File: src/rtl/cla_sub_seq_if.sv
// Handshake/operand bundle for cla_sub_seq: start/operands in, busy/done/result out.
interface cla_sub_seq_if #(parameter int WIDTH = 16);
    logic             start;
    logic [WIDTH-1:0] a;
    logic [WIDTH-1:0] b;
    logic             bin;
    logic             busy;
    logic             done;
    logic [WIDTH-1:0] d;
    logic             bout;
    logic             zero;

    modport master (output start, a, b, bin, input  busy, done, d, bout, zero);
    modport slave  (input  start, a, b, bin, output busy, done, d, bout, zero);
endinterface

File: src/rtl/cla_sub_seq.sv
// Nibble-serial borrow-lookahead subtractor d = a - b - bin, LSB nibble first.
// Optional macro CLA_SUB_SAT_EN: clamp d to 0 when the final borrow is 1.
module cla_sub_seq #(
    parameter int WIDTH = 16  // multiple of 4, >= 4
) (
    input  logic          clk,
    input  logic          rst_n,
    cla_sub_seq_if.slave  bus
);
    localparam int NIB = WIDTH / 4;
    localparam int KW  = (NIB > 1) ? $clog2(NIB) : 1;

    typedef enum logic [1:0] {IDLE, RUN, DONE} state_t;

    state_t           state_q, state_d;
    logic [WIDTH-1:0] a_q, a_d, b_q, b_d, acc_q, acc_d;
    logic [WIDTH-1:0] d_q, d_d;
    logic             bw_q, bw_d;
    logic [KW-1:0]    k_q, k_d;
    logic             bout_q, bout_d, zero_q, zero_d;

    logic [3:0]       na, nb, g, p, nd;
    logic [4:0]       bw;
    logic [WIDTH-1:0] res;

    // Current nibble, borrows expanded flat so no ripple inside the slice.
    always_comb begin
        na = a_q[{k_q, 2'b00} +: 4];
        nb = b_q[{k_q, 2'b00} +: 4];
        g  = ~na & nb;
        p  = ~(na ^ nb);
        bw[0] = bw_q;
        bw[1] = g[0] | (p[0] & bw_q);
        bw[2] = g[1] | (p[1] & g[0]) | (p[1] & p[0] & bw_q);
        bw[3] = g[2] | (p[2] & g[1]) | (p[2] & p[1] & g[0]) | (p[2] & p[1] & p[0] & bw_q);
        bw[4] = g[3] | (p[3] & g[2]) | (p[3] & p[2] & g[1]) | (p[3] & p[2] & p[1] & g[0])
              | (p[3] & p[2] & p[1] & p[0] & bw_q);
        nd  = na ^ nb ^ bw[3:0];
        res = acc_q;
        res[{k_q, 2'b00} +: 4] = nd;
    end

    always_comb begin
        state_d = state_q;
        a_d     = a_q;
        b_d     = b_q;
        acc_d   = acc_q;
        bw_d    = bw_q;
        k_d     = k_q;
        d_d     = d_q;
        bout_d  = bout_q;
        zero_d  = zero_q;
        case (state_q)
            IDLE, DONE: begin
                if (bus.start) begin
                    a_d     = bus.a;
                    b_d     = bus.b;
                    bw_d    = bus.bin;
                    acc_d   = '0;
                    k_d     = '0;
                    state_d = RUN;
                end else begin
                    state_d = IDLE;
                end
            end
            RUN: begin
                acc_d = res;
                bw_d  = bw[4];
                k_d   = k_q + 1'b1;
                if (k_q == KW'(NIB - 1)) begin
                    state_d = DONE;
                    bout_d  = bw[4];
`ifdef CLA_SUB_SAT_EN
                    d_d     = bw[4] ? '0 : res;
                    zero_d  = bw[4] | (res == '0);
`else
                    d_d     = res;
                    zero_d  = (res == '0);
`endif
                end
            end
            default: state_d = IDLE;
        endcase
    end

    always_ff @(posedge clk or negedge rst_n) begin
        if (!rst_n) begin
            state_q <= IDLE;
            a_q     <= '0;
            b_q     <= '0;
            acc_q   <= '0;
            bw_q    <= 1'b0;
            k_q     <= '0;
            d_q     <= '0;
            bout_q  <= 1'b0;
            zero_q  <= 1'b1;
        end else begin
            state_q <= state_d;
            a_q     <= a_d;
            b_q     <= b_d;
            acc_q   <= acc_d;
            bw_q    <= bw_d;
            k_q     <= k_d;
            d_q     <= d_d;
            bout_q  <= bout_d;
            zero_q  <= zero_d;
        end
    end

    assign bus.busy = (state_q == RUN);
    assign bus.done = (state_q == DONE);
    assign bus.d    = d_q;
    assign bus.bout = bout_q;
    assign bus.zero = zero_q;
endmodule

File: src/flat_wrapper.sv
// flat-port wrapper written by rule: the top's interface ports become plain ports
module cla_sub_seq_flat 
#(
    parameter int WIDTH = 16                        
)
  (clk, rst_n, bus_start, bus_a, bus_b, bus_bin, bus_busy, bus_done, bus_d, bus_bout, bus_zero);
  cla_sub_seq_if #(.WIDTH(WIDTH)) bus_i ();
  input  logic clk;
  input  logic rst_n;
  input wire logic [$bits(bus_i.start)-1:0] bus_start;
  input wire logic [$bits(bus_i.a)-1:0] bus_a;
  input wire logic [$bits(bus_i.b)-1:0] bus_b;
  input wire logic [$bits(bus_i.bin)-1:0] bus_bin;
  output wire logic [$bits(bus_i.busy)-1:0] bus_busy;
  output wire logic [$bits(bus_i.done)-1:0] bus_done;
  output wire logic [$bits(bus_i.d)-1:0] bus_d;
  output wire logic [$bits(bus_i.bout)-1:0] bus_bout;
  output wire logic [$bits(bus_i.zero)-1:0] bus_zero;
  assign bus_i.start = bus_start;
  assign bus_i.a = bus_a;
  assign bus_i.b = bus_b;
  assign bus_i.bin = bus_bin;
  assign bus_busy = bus_i.busy;
  assign bus_done = bus_i.done;
  assign bus_d = bus_i.d;
  assign bus_bout = bus_i.bout;
  assign bus_zero = bus_i.zero;
  cla_sub_seq #(.WIDTH(WIDTH)) u_core (.clk(clk), .rst_n(rst_n), .bus(bus_i));
endmodule
File: config.mk
export PLATFORM = asap7
export DESIGN_NAME = cla_sub_seq_flat
export DESIGN_NICKNAME = d
export VERILOG_FILES = /design/src/rtl/cla_sub_seq_if.sv /design/src/rtl/cla_sub_seq.sv /design/src/flat_wrapper.sv
export SDC_FILE = /design/constraint.sdc
export NUM_CORES = 1
export LEC_CHECK = 0
export CAP_MARGIN = 20
export CORE_UTILIZATION = 35
export CORNER = TC
export CTS_BUF_LIST = BUFx16f_ASAP7_75t_R
export CTS_CLUSTER_SIZE = 28
export DETAILED_ROUTE_END_ITERATION = 8
export DONT_BUFFER_PORTS = 1
export PLACE_DENSITY_LB_ADDON = 0.08
export SETUP_SLACK_MARGIN = 50.0
export SLEW_MARGIN = 40
export SYNTH_ARGS = -nofsm -noshare
export SYNTH_HDL_FRONTEND = slang
export SYNTH_SLANG_ARGS = --single-unit
File: constraint.sdc
# times in ps, capacitances in fF
create_clock -name clk -period 504 [get_ports clk]
set_clock_uncertainty 5 [all_clocks]
set_input_delay 75.6 -clock clk [delete_from_list [all_inputs] [get_ports clk]]
set_output_delay 75.6 -clock clk [all_outputs]
set_load 0.5 [all_outputs]
==> results of run 1 <==
==> flip-flops by register name (all words and copies together), names as in the netlist <==
signal and cells:
u_core.bus.d 16, u_core.b_q 16, u_core.acc_q 16, u_core.a_q 16
u_core.bw_q 1, u_core.k_q 2, u_core.bus.bout 1, u_core.bus.zero 1
u_core.state_q 2
==> critical path: cells and delay by family, from the launching register on <==
family | cells | cell delay [ps]
compound gates | 5 | 147
fa+ha+maj | 4 | 136
buf+inv | 2 | 37
flops | 1 | 66
simple gates | 4 | 92
==> Yosys cell counts (2+ instances only) <==
library cell	count	area (um2)
DFFASRHQNx1_ASAP7_75t_R	71	26.9
INVx1_ASAP7_75t_R	50	2.19
AO21x1_ASAP7_75t_R	49	4.29
NOR2x1_ASAP7_75t_R	38	3.32
NAND2x1_ASAP7_75t_R	26	2.27
OA21x2_ASAP7_75t_R	18	1.84
AO32x1_ASAP7_75t_R	17	1.98
AND2x2_ASAP7_75t_R	15	1.31
BUFx2_ASAP7_75t_R	14	1.02
OA211x2_ASAP7_75t_R	13	1.52
OAI21x1_ASAP7_75t_R	9	1.05
OR2x2_ASAP7_75t_R	8	0.700
BUFx6f_ASAP7_75t_R	4	0.583
MAJx2_ASAP7_75t_R	4	0.525
AO22x1_ASAP7_75t_R	3	0.394
OR3x1_ASAP7_75t_R	3	0.262
AND3x1_ASAP7_75t_R	2	0.175
AND5x1_ASAP7_75t_R	2	0.233
BUFx3_ASAP7_75t_R	2	0.175
FAx1_ASAP7_75t_R	2	0.408
INVx2_ASAP7_75t_R	2	0.117
OAI22x1_ASAP7_75t_R	2	0.292
XNOR2x2_ASAP7_75t_R	2	0.321
==> cells by family (layout without fill, tap and decap cells) <==
group,Yosys count,after routing
compound gates,114,114
simple gates,96,96
flops,71,71
xor+xnor,4,4
fa+ha+maj,6,6
buf+inv,73,91
other cells,1,71
==> metrics by stage <==
| stage | TNS [ps] | setup WS, ps | hold slack (ps) | utilization | std cells |
|---|---|---|---|---|---|
| global placement | 0 | 4.94 | 51.3 | 0.390 | 517 |
| finish | 0 | 9.32 | 2.35 | 0.419 | 543 |
| CTS | 0 | 9.17 | 0.258 | 0.417 | 540 |
| floorplan | -46.6 | -46.6 | 43.9 | - | 435 |
| detailed placement | -0.354 | -0.354 | 51.1 | 0.390 | 517 |
| global route | -3.66 | -3.66 | 0.0593 | 0.419 | 543 |
==> layout make-up <==
cell class                 instances  area (um2)
sequential                        71        26.9
multi-input combinational        220        22.0
tap                               90        2.62
inverter                          52        2.33
timing repair buffer              23        2.06
fill                             744        86.6
clock buffer                       9        2.89
clock inverter                     7       0.481
tie                               71        3.11
==> what timing repair did <==
action | 4_1_cts | 5_1_grt
pin swaps | 11 | 3
setup endpoints to repair | 1 | 1
setup buffers | 3 | 2
cloned | 1 | 0
hold buffers | 3 | 1
endpoints found under the hold margin | 16 | 1
resized for setup | 1 | 1
==> cells in the final DEF, fill, tap and decap left out, types with 2 or more instances in the layout <==
master	netlist	routed
AND2x2_ASAP7_75t_R	15	15
AND3x1_ASAP7_75t_R	2	2
AND5x1_ASAP7_75t_R	2	2
AO21x1_ASAP7_75t_R	49	49
AO22x1_ASAP7_75t_R	3	3
AO32x1_ASAP7_75t_R	17	17
BUFx16f_ASAP7_75t_R	0	9
BUFx2_ASAP7_75t_R	14	5
BUFx3_ASAP7_75t_R	2	16
BUFx6f_ASAP7_75t_R	4	2
DFFASRHQNx1_ASAP7_75t_R	71	71
FAx1_ASAP7_75t_R	2	2
INVx1_ASAP7_75t_R	50	49
INVx2_ASAP7_75t_R	2	6
INVx3_ASAP7_75t_R	0	3
MAJx2_ASAP7_75t_R	4	4
NAND2x1_ASAP7_75t_R	26	26
NOR2x1_ASAP7_75t_R	38	37
OA211x2_ASAP7_75t_R	13	13
OA21x2_ASAP7_75t_R	18	18
OAI21x1_ASAP7_75t_R	9	9
OAI22x1_ASAP7_75t_R	2	2
OR2x2_ASAP7_75t_R	8	8
OR3x1_ASAP7_75t_R	3	3
TIEHIx1_ASAP7_75t_R	1	71
XNOR2x2_ASAP7_75t_R	2	2
==> final timing paths <==
| kind | from | end | slack [ps] | cells past startpoint |
|---|---|---|---|---|
| setup / recovery | u_core.k_q[1]$_DFFE_PN0P_ | u_core.bus.zero$_DFFE_PN1P_ | 9 | 15 |
| hold / removal | rst_n | u_core.acc_q[0]$_DFFE_PN0P_ | 2 | 0 |
| setup reg to reg | u_core.k_q[1]$_DFFE_PN0P_ | u_core.bus.zero$_DFFE_PN1P_ | 9 | 15 |
| hold reg to reg | u_core.acc_q[12]$_DFFE_PN0P_ | u_core.acc_q[12]$_DFFE_PN0P_ | 51 | 1 |
| max in group asynchronous | rst_n | u_core.acc_q[15]$_DFFE_PN0P_ | 438 | 1 |
| min in group clk | bus_a[7] | u_core.a_q[7]$_DFFE_PN0P_ | 26 | 1 |
==> routing by layer <==
metal	routed length, um	global-route usage	up-vias
M6	0	0	0
M7	0	0	-
M3	525	0.126	153
M4	85	0.0297	39
M1	-	-	1303
M2	439	0.148	1953
M5	51	0.0317	0
==> results.md, run 1 <==
- The later-pin clock latency in the skew report is 49 ps.
- The tightest min-delay check is of the in2async type.
- The overall die area is 205 um2.
- The total wire length is 1100 um.
- Summing every instance area after synthesis gives 53.2 um2.
- The synthesized-area fraction occupied by adder cells is 0.0175.
- The slowest cell on the critical path is DFFASRHQNx1_ASAP7_75t_R.
- The top-level port count is 56.
- The share of the synthesized area in compound gates (AO/OA/AOI/OAI) is 0.221.
- TritonCTS built the clock tree.
- The starting density of the core is 0.357.
- The tree is rooted in a BUFx16f_ASAP7_75t_R.
- The async set or reset register ratio after synthesis is 1.00.
- The yosys synthesis warning count is 1.
- The number of antenna diodes in the final layout is 0.
- The max-slew violation count is 0.
- The clock transition at the registers of the reported paths is 11 ps.
- The first-pass GRT wire length is 1720 um.
- The routability congestion estimate is 0.548.
- The fraction of final layout cells with drive strength greater than 1 is 0.234.
- In the final design database the tool counted 486 nets.
- In this design, the stage delay of the slowest critical-path cell is 66 ps.
- In this run, distinct cell masters in the synthesized netlist total 32.
- The post-synthesis xor/xnor area fraction is 0.0123.
- Once layout is done, the placed cells without fillers occupy 62.4 um2.
- The chip height is 14.3 um.
- The synthesized flop and latch total is 71.
- For this design, the sink count on the clock tree is 71.
- Data arrives at the worst endpoint at 529 ps.
- The largest fanout of any net on the critical path is 6.
- The critical path goes through BUFx6f > NAND2x1 > OA211x2 > OR2x2 > INVx2 > FAx1 > MAJx2 > MAJx2 > FAx1 > AND2x2 > AO21x1 > AO22x1 > AO32x1 > AND5x1 > AO32x2.
- The TritonCTS buffer count is 9.
- The count of port buffers added during placement is 0.
- The run finished with clean final reports.
- The HPWL after detailed placement is 778 um.
- The startpoint class of the critical path is a register.
- The setup violation total in the final timing report is 0.
- The number of global-route vias before repair is 3252.
- Of the total synthesized cell area, the portion taken by AND, OR, NAND and NOR gates is 0.161.
- The sequential-to-total area share from yosys stat is 0.506.
- The clock tree synthesis step divided the H-tree into 3 levels.
- Of the available clock period, the critical path in the final layout requires 0.982.
- The actual slew at the worst max-slew pin is 159 ps.
- The initialized floorplan defines 45 standard-cell rows.
- The cell count after synthesis came out at 365.
- The post-synthesis to final-layout area growth is 17.2%.
- For this run, the top clock speed supported by timing is 2.02 GHz.
- The tool flagged a number of max-cap violations equal to 0.
- The most used flip-flop cell after synthesis is DFFASRHQNx1_ASAP7_75t_R.
- After detailed routing, the number of remaining DRC violations is 0.
- After synthesis, the largest family of logic cells by area is compound AO/OA/AOI/OAI gates.
- The total overflow reported by the global router is 0.
- The worst path in the final design needs a cycle of 495 ps, including I/O delays and setup.
- The cell area after placement is 58.1 um2.
- The total via count in the routed design is 3448.
- The overall routing resource usage is 0.0679.
- The number of iterations in the first detailed-routing pass is 4.
- The average routed wire per standard cell is 2.03 um.
- The core region is 149 um2.
- At the worst endpoint, the required time is 538 ps.
- Entering global routing, the biggest net connects 39 pins.
- Once detail routing completed, the nets flagged for antenna violations numbered 0.
- The number of endpoints with negative hold slack in the final report is 0.
- Setup repair after global routing could not meet its margin everywhere.
- The first routing iteration left 71 violations.
- Counting along the longest clock path gives a buffer depth of 2.
- In this run the mean area of a mapped cell was 0.146 um2.
- The worst setup path is captured at a register.
- The die outline width is 14.3 um.
- The worst slew margin relative to its limit is 0.502.
- The worst setup path is of the reg2reg kind.
- The post-detailed-route via-to-cell ratio is 6.35.
Power of run 1 is left out: the tool's default activity adds up to more than one toggle a clock period on the data nets, which glitch-free logic cannot reach.
==> inputs of run 2 (changes only) <==
ABC_AREA = 1   (was not set)
==> run 2 against run 1 <==
  * Non-clock buffer count increased by 6
  * Clock-buffer cell count unchanged
  * Worst hold slack gained 2.6 ps
  * Via count grew 0.49%
  * Critical path type unchanged
  * Critical endpoint unchanged
==> results.md, run 2 <==
- The run finished with clean final reports.
- The routability congestion estimate is 0.536.
- Detailed placement ended at an HPWL of 781 um.
- Entering global routing, the biggest net connects 45 pins.
- The net count of the finished layout is 509.
- Clock latency on the worst-skew pair, taken at its later pin, is 48 ps.
- The overall die area is 212 um2.
- For this run, the share of the core covered by cells in the final layout is 0.422.
- The maximum clock insertion buffer count is 2.
- The M2 layer wirelength in the final routing is 453 um.
- The total M4 wirelength after detailed routing is 77 um.
- The path class of the lowest-slack min-delay path is in2async.
- Counting the buffers created by CTS gives 9.
- The final route contains 3465 vias.
- The top-level port count is 56.
- DFFASRHQNx1_ASAP7_75t_R takes more of the synthesized area than any other cell.
- The proportion of netlist area held by the largest area contributor is 0.488.
- The number of global-route vias before repair is 3342.
- The number of inserted filler cells in the final layout is 809.
- For this run, the number of Yosys warnings is 1.
- After detailed routing, the number of vias per cell comes to 6.10.
- The repair_antennas step left the layout with diodes totalling 0.
- The count of port buffers added during placement is 0.
- The commonest cells after synthesis are DFFASRHQNx1_ASAP7_75t_R (71), NOR2x1_ASAP7_75t_R (68), AO21x1_ASAP7_75t_R (58), INVx1_ASAP7_75t_R (53), NAND2x1_ASAP7_75t_R (17).
- The initial utilization of the core area, before any placement, comes to 0.356.
- The time the final worst path needs with I/O delays and setup is 470 ps.
- After clock tree synthesis, the clock-pin slew on the worst setup and hold paths is 10 ps.
- The first global-routing pass estimated 1760 um of wire.
- The setup violation total in the final timing report is 0.
- From left edge to right edge, the die measures 14.5 um.
- Clock tree synthesis found a total of 71 sinks.
- The M3 layer wire length in the routed design is 539 um.
- The core area is 155 um2.
- Based on the critical path, the design can be clocked at up to 2.13 GHz.
- The critical path arrival is 493 ps.
- The synthesized netlist occupies a cell area of 55.1 um2.
- The fraction of final layout cells with drive strength greater than 1 is 0.174.
- The detail route stage leaves a number of antenna-violating nets equal to 0.
- For the worst setup path, the data required time is 527 ps.
- For this run the aggregate overflow at the end of global routing stands at 0.
- In the final timing run, aggregate negative setup slack is 0 ps.
- A synthesized cell averages 0.145 um2.
- For this block, the initial DRC count from the detailed router was 98.
- Clock tree synthesis selected as its root buffer the cell BUFx16f_ASAP7_75t_R.
- In this run the critical register-to-register path is captured at u_core.bus.zero$_DFFE_PN1P_.
- The type of the worst setup path is reg2reg.
- Setup repair after global routing could not meet its margin everywhere.
- Counting tap cells, the placed design contains a total of 533 instances.
- In the finished design, the share of the clock period the worst path needs comes to 0.932.
- The category of the worst setup path capture point is a register.
- For this run, design rule violations remaining after detail routing come to 0.
- The pre-antenna-repair detailed-routing pass consisted of 3 iterations.
- The number of H-tree levels is 3.
- The average routed wire per standard cell is 1.99 um.
- The worst reg2reg path startpoint is u_core.k_q[0]$_DFFE_PN0P_.
- The gate count after technology mapping is 379.
- In the post-synthesis netlist, the biggest area contributors are DFFASRHQNx1_ASAP7_75t_R (49%), NOR2x1_ASAP7_75t_R (11%), AO21x1_ASAP7_75t_R (9.2%), INVx1_ASAP7_75t_R (4.2%), AOI21x1_ASAP7_75t_R (3.2%).
- The startpoint class of the critical path is a register.
- The max-slew violation count is 0.
- The most repeated cell in the gate-level netlist after synthesis is DFFASRHQNx1_ASAP7_75t_R.
- The worst slew margin relative to its limit is 0.604.
- The post-synthesis to final-layout area growth is 18.6%.
- The async set or reset register ratio after synthesis is 1.00.
- After the flow finishes, the layout carries non-filler instances totaling 568.
- The setup check on the worst reg-to-reg path leaves a slack of 34 ps.
- The initialized floorplan defines 46 standard-cell rows.
- TritonCTS built the clock tree.
- The tool flagged a number of max-cap violations equal to 0.
- In the synthesized netlist the dominant register cell turns out to be DFFASRHQNx1_ASAP7_75t_R.
- The overall routing resource usage is 0.0680.
- The actual slew at the worst max-slew pin is 127 ps.
- The synthesized flop and latch total is 71.
- Leaving out fill and tap cells, the most frequent cells in the layout are DFFASRHQNx1_ASAP7_75t_R (71), TIEHIx1_ASAP7_75t_R (71), NOR2x1_ASAP7_75t_R (68).
- After detailed routing, the total wire length is 1130 um.
- From bottom edge to top edge, the die measures 14.5 um.
- Along the worst path, the maximum fanout reaches 8.
- The number of endpoints with negative hold slack in the final report is 0.
- In this run, distinct cell masters in the synthesized netlist total 32.
- The sequential-to-total area share from yosys stat is 0.488.
- The number of cells on the worst reg-to-reg path is 19.
-- run 2: changes by cell type in the layout (fill, tap and decap cells not counted), moves of 9 or more --
cell	delta
AO32x1_ASAP7_75t_R	-9
AOI21x1_ASAP7_75t_R	+15
NAND2x1_ASAP7_75t_R	-10
NOR2x1_ASAP7_75t_R	+31
OA211x2_ASAP7_75t_R	-12
OA21x2_ASAP7_75t_R	-13
-- run 2: critical path, stage by stage (launching register included) --
cell                     delay [ps]
DFFASRHQNx1_ASAP7_75t_R          64
BUFx6f_ASAP7_75t_R               30
BUFx6f_ASAP7_75t_R               20
NAND2x2_ASAP7_75t_R              15
NOR2x1_ASAP7_75t_R               15
NOR2x1_ASAP7_75t_R               17
NAND2x2_ASAP7_75t_R              16
INVx2_ASAP7_75t_R                13
NAND2x1_ASAP7_75t_R              11
AOI21x1_ASAP7_75t_R              16
OAI22x1_ASAP7_75t_R              20
FAx1_ASAP7_75t_R                 52
INVx1_ASAP7_75t_R                29
NOR2x1_ASAP7_75t_R               15
AO21x2_ASAP7_75t_R               20
AND4x1_ASAP7_75t_R               33
NAND3x1_ASAP7_75t_R              13
AOI21x1_ASAP7_75t_R              17
NAND3x1_ASAP7_75t_R              13
OAI21x1_ASAP7_75t_R              12
-- run 2: worst max-delay path by stage --
stage | slack (ps) | end | from | cells after the start
after floorplan | 22 | u_core.bus.zero$_DFFE_PN1P_ | u_core.k_q[0]$_DFFE_PN0P_ | 17
after global placement | 19 | u_core.bus.zero$_DFFE_PN1P_ | u_core.k_q[0]$_DFFE_PN0P_ | 17
after detailed placement | 8 | u_core.bus.zero$_DFFE_PN1P_ | u_core.k_q[0]$_DFFE_PN0P_ | 17
after CTS | 34 | u_core.bus.zero$_DFFE_PN1P_ | u_core.k_q[0]$_DFFE_PN0P_ | 17
after global routing | 9 | u_core.bus.zero$_DFFE_PN1P_ | u_core.k_q[0]$_DFFE_PN0P_ | 17
final | 34 | u_core.bus.zero$_DFFE_PN1P_ | u_core.k_q[0]$_DFFE_PN0P_ | 19
-- run 2: kinds of logic (layout without fill, tap and decap cells) --
| group | after synthesis | after routing | share of synthesized area |
|---|---|---|---|
| AOI/OAI and AO/OA | 114 | 114 | 0.217 |
| and+or+nand+nor | 113 | 113 | 0.193 |
| buffers and inverters | 76 | 103 | 0.0873 |
| DFF | 71 | 71 | 0.488 |
| adders and majority gates | 2 | 2 | 0.00741 |
| xor gates and xnor gates | 2 | 2 | 0.00608 |
| other | 1 | 71 | 0.000794 |
-- run 2: area by class of cell --
class,count,area [um2],area share
multi-input combinational,231,23.4,0.358
inverter,58,2.78,0.0426
sequential,71,26.9,0.412
tap,92,2.68,0.0411
tie,71,3.11,0.0475
clock buffer,9,2.89,0.0442
timing repair buffer,29,3.15,0.0482
clock inverter,7,0.408,0.00625
-- run 2: repair_timing --
action,4_1_cts,5_1_grt
hold buffers,2,0
endpoints found under the setup margin,1,3
pin swaps,12,8
setup buffers,11,5
cloned,1,0
resized for setup,2,4
hold endpoints to repair,28,0
-- run 2: stage by stage --
stage	hold WS (ps)	worst slack (ps)	instance area, um2
finish	4.98	34.0	65.3
global route	5.33	9.17	65.3
CTS	0.986	34.1	64.7
detailed placement	51.1	8.30	60.2
global placement	51.6	19.1	59.6
floorplan	43.9	22.4	58.1
-- run 2: routing by layer --
layer | vias to the layer above | global-route usage | share of wire
M4 | 43 | 0.0237 | 0.068
M3 | 140 | 0.129 | 0.48
M5 | 0 | 0.0339 | 0.050
M7 | - | 0 | 0
M2 | 1954 | 0.149 | 0.40
M6 | 0 | 0 | 0
M1 | 1328 | - | -
Power of run 2 is left out for the same reason.
==> inputs of run 3 (changes only) <==
clock period = 580 ps   (was 504 ps; I/O delays follow)
==> run 3 against run 2 <==
  * Cell count shrank 3.7%
  * Cell area shrank 3.0%
  * First-iteration DRC count shrank 19%
  * Clock-buffer cell count is the same
  * Worst setup slack gained 35 ps
  * Maximum frequency shrank 8.0%
  * Critical path depth is the same
  * Global-route usage is essentially flat
  * Core utilization shrank 1.3 points
  * Sequential share of layout area grew 1.3 points
  * Die area is the same
==> results.md, run 3 (synthesis gave the netlist of run 2 again) <==
- After global routing the overflow that remains totals 0.
- The max-slew violation count came to 0.
- The required time of the critical path is 602 ps.
- Across all register-to-register paths, the minimum setup slack is 69 ps.
- After detailed routing, the average wire length per cell comes to 2.02 um.
- The placed instances occupy a cell area of 59.9 um2.
- The count of port buffers added during placement is 0.
- The cell row count is 46.
- Measured in cells, the most critical reg-to-reg path has a length of 19.
- In this run the worst setup path begins at u_core.k_q[0]$_DFFE_PN0P_.
- The die is 14.5 um wide.
- In this run the vertical extent of the chip is 14.5 um.
- The timing-limited maximum frequency is 1.96 GHz.
- With fillers left out, the area of the finished cells amounts to 63.4 um2.
- The critical path arrival is 533 ps.
- Setup violations remaining at the end of the flow were counted as 0.
- The category of the worst setup path capture point is a register.
- Across the run, the number of max-cap violations was 0.
- The area growth from synthesis to layout is 15.0%.
- The overall die area is 212 um2.
- The placed cell count is 529.
- The startpoint identified for the worst register-to-register timing path is u_core.k_q[0]$_DFFE_PN0P_.
- The first global-routing pass estimated 1760 um of wire.
- In the final layout, the share of cells above drive strength 1 is 0.132.
- The detailed-placement wirelength estimate is 788 um.
- After the last flow step, the layout net total stands at 489.
- The initial utilization of the core area, before any placement, comes to 0.356.
- The run finished with clean final reports.
- Across every metal layer, demand over resource in global routing totals 0.0682.
- The worst hold path belongs to the class in2async.
- The maximum clock insertion buffer count is 2.
- The total wire length is 1110 um.
- The startpoint class of the critical path is a register.
- The number of diodes added for antenna fixing is 0.
- The library cells used most frequently in the layout, excluding fill and tap cells, are DFFASRHQNx1_ASAP7_75t_R (71), TIEHIx1_ASAP7_75t_R (71), NOR2x1_ASAP7_75t_R (68).
- In this run, the number of DRC markers left after iteration 0 of detailed routing was 79.
- The post-detailed-route via-to-cell ratio is 6.20.
- The number of endpoints with negative hold slack in the final report was 0.
- The H-tree was split into 3 levels.
- The DRC violation count after routing is 0.
- The core area is 155 um2.
- The actual slew at the worst max-slew pin is 128 ps.
- The later-pin clock latency in the skew report is 48 ps.
- The routability congestion estimate is 0.523.
- The worst register-to-register path ends at u_core.bus.zero$_DFFE_PN1P_.
- The worst slew margin relative to its limit is 0.601.
- The largest fanout of any net on the critical path is 13.
- The type of the worst setup path is reg2reg.
- The total via count in the routed design is 3389.
- The number of global-route vias before repair is 3291.
- Setup repair after global routing left no endpoint under its margin.
- CTS placed an instance of BUFx16f_ASAP7_75t_R at the clock tree root.
- The first detailed-routing pass took 3 iterations.
- For this run, the number of standard cells in the final layout without fillers is 547.
- In this run the remaining antenna-violating nets after routing total 0.
- In the finished design, the share of the clock period the worst path needs comes to 0.880.
- The share of the core filled with cells is 0.409.
- The post-route setup TNS is 0 ps.
- Entering global routing, the biggest net connects 72 pins.
- The number of clock buffers added by TritonCTS is 9.
- TritonCTS built the clock tree.
- The time the final worst path needs with I/O delays and setup is 511 ps.
- The clock transition at the registers of the reported paths is 10 ps.
- The top-level port count is 56.
- The clock drives 71 sinks.
[run 3: stage by stage]
step	hold WS, ps	setup WS, ps
2_1_floorplan	51.1	91.9
3_5_place_dp	53.3	46.2
3_3_place_gp	53.9	60.4
6_report	11.1	69.4
4_1_cts	9.10	66.6
5_1_grt	9.52	49.2
[run 3: area by class of cell]
| cell class | instances | area, um2 |
|---|---|---|
| multi-input combinational | 231 | 23.3 |
| sequential | 71 | 26.9 |
| timing repair buffer | 9 | 1.31 |
| clock buffer | 9 | 2.89 |
| inverter | 58 | 2.78 |
| tie | 71 | 3.11 |
| fill | 805 | 91.5 |
| clock inverter | 6 | 0.365 |
| tap | 92 | 2.68 |
[run 3: layer usage]
metal	track usage	routed length [um]
M2	0.151	445
M3	0.125	514
M6	0	0
M7	0	0
M5	0.0352	63
M4	0.0265	83
[run 3: worst max-delay path by stage]
stage                             endpoint  slack [ps]
2_1_floorplan  u_core.bus.zero$_DFFE_PN1P_          92
3_3_place_gp   u_core.bus.zero$_DFFE_PN1P_          60
3_5_place_dp   u_core.bus.zero$_DFFE_PN1P_          46
4_1_cts        u_core.bus.zero$_DFFE_PN1P_          67
5_1_grt        u_core.bus.zero$_DFFE_PN1P_          49
6_report       u_core.bus.zero$_DFFE_PN1P_          69
[run 3: worst max-delay path: stages, from the launching register on]
cell and delay [ps]:
DFFASRHQNx1_ASAP7_75t_R 61, BUFx6f_ASAP7_75t_R 32, INVx6_ASAP7_75t_R 15, NAND2x2_ASAP7_75t_R 30
NOR2x1_ASAP7_75t_R 20, NOR2x1_ASAP7_75t_R 19, NAND2x2_ASAP7_75t_R 18, INVx2_ASAP7_75t_R 14
NAND2x1_ASAP7_75t_R 10, AOI21x1_ASAP7_75t_R 22, OAI22x1_ASAP7_75t_R 23, FAx1_ASAP7_75t_R 53
INVx1_ASAP7_75t_R 28, NOR2x1_ASAP7_75t_R 15, AO21x1_ASAP7_75t_R 27, AND4x1_ASAP7_75t_R 37
NAND3x1_ASAP7_75t_R 13, AOI21x1_ASAP7_75t_R 17, NAND3x1_ASAP7_75t_R 13, OAI21x1_ASAP7_75t_R 13
[run 3: repair_timing]
action                                 in CTS  in global routing
endpoints found under the hold margin       0                  0
setup buffers                               2                  1
hold buffers                                0                  0
pin swaps                                   1                  1
setup endpoints to repair                   1                  1
cloned                                      0                  0
gates resized for setup                     0                  0
Power of run 3 is left out for the same reason.
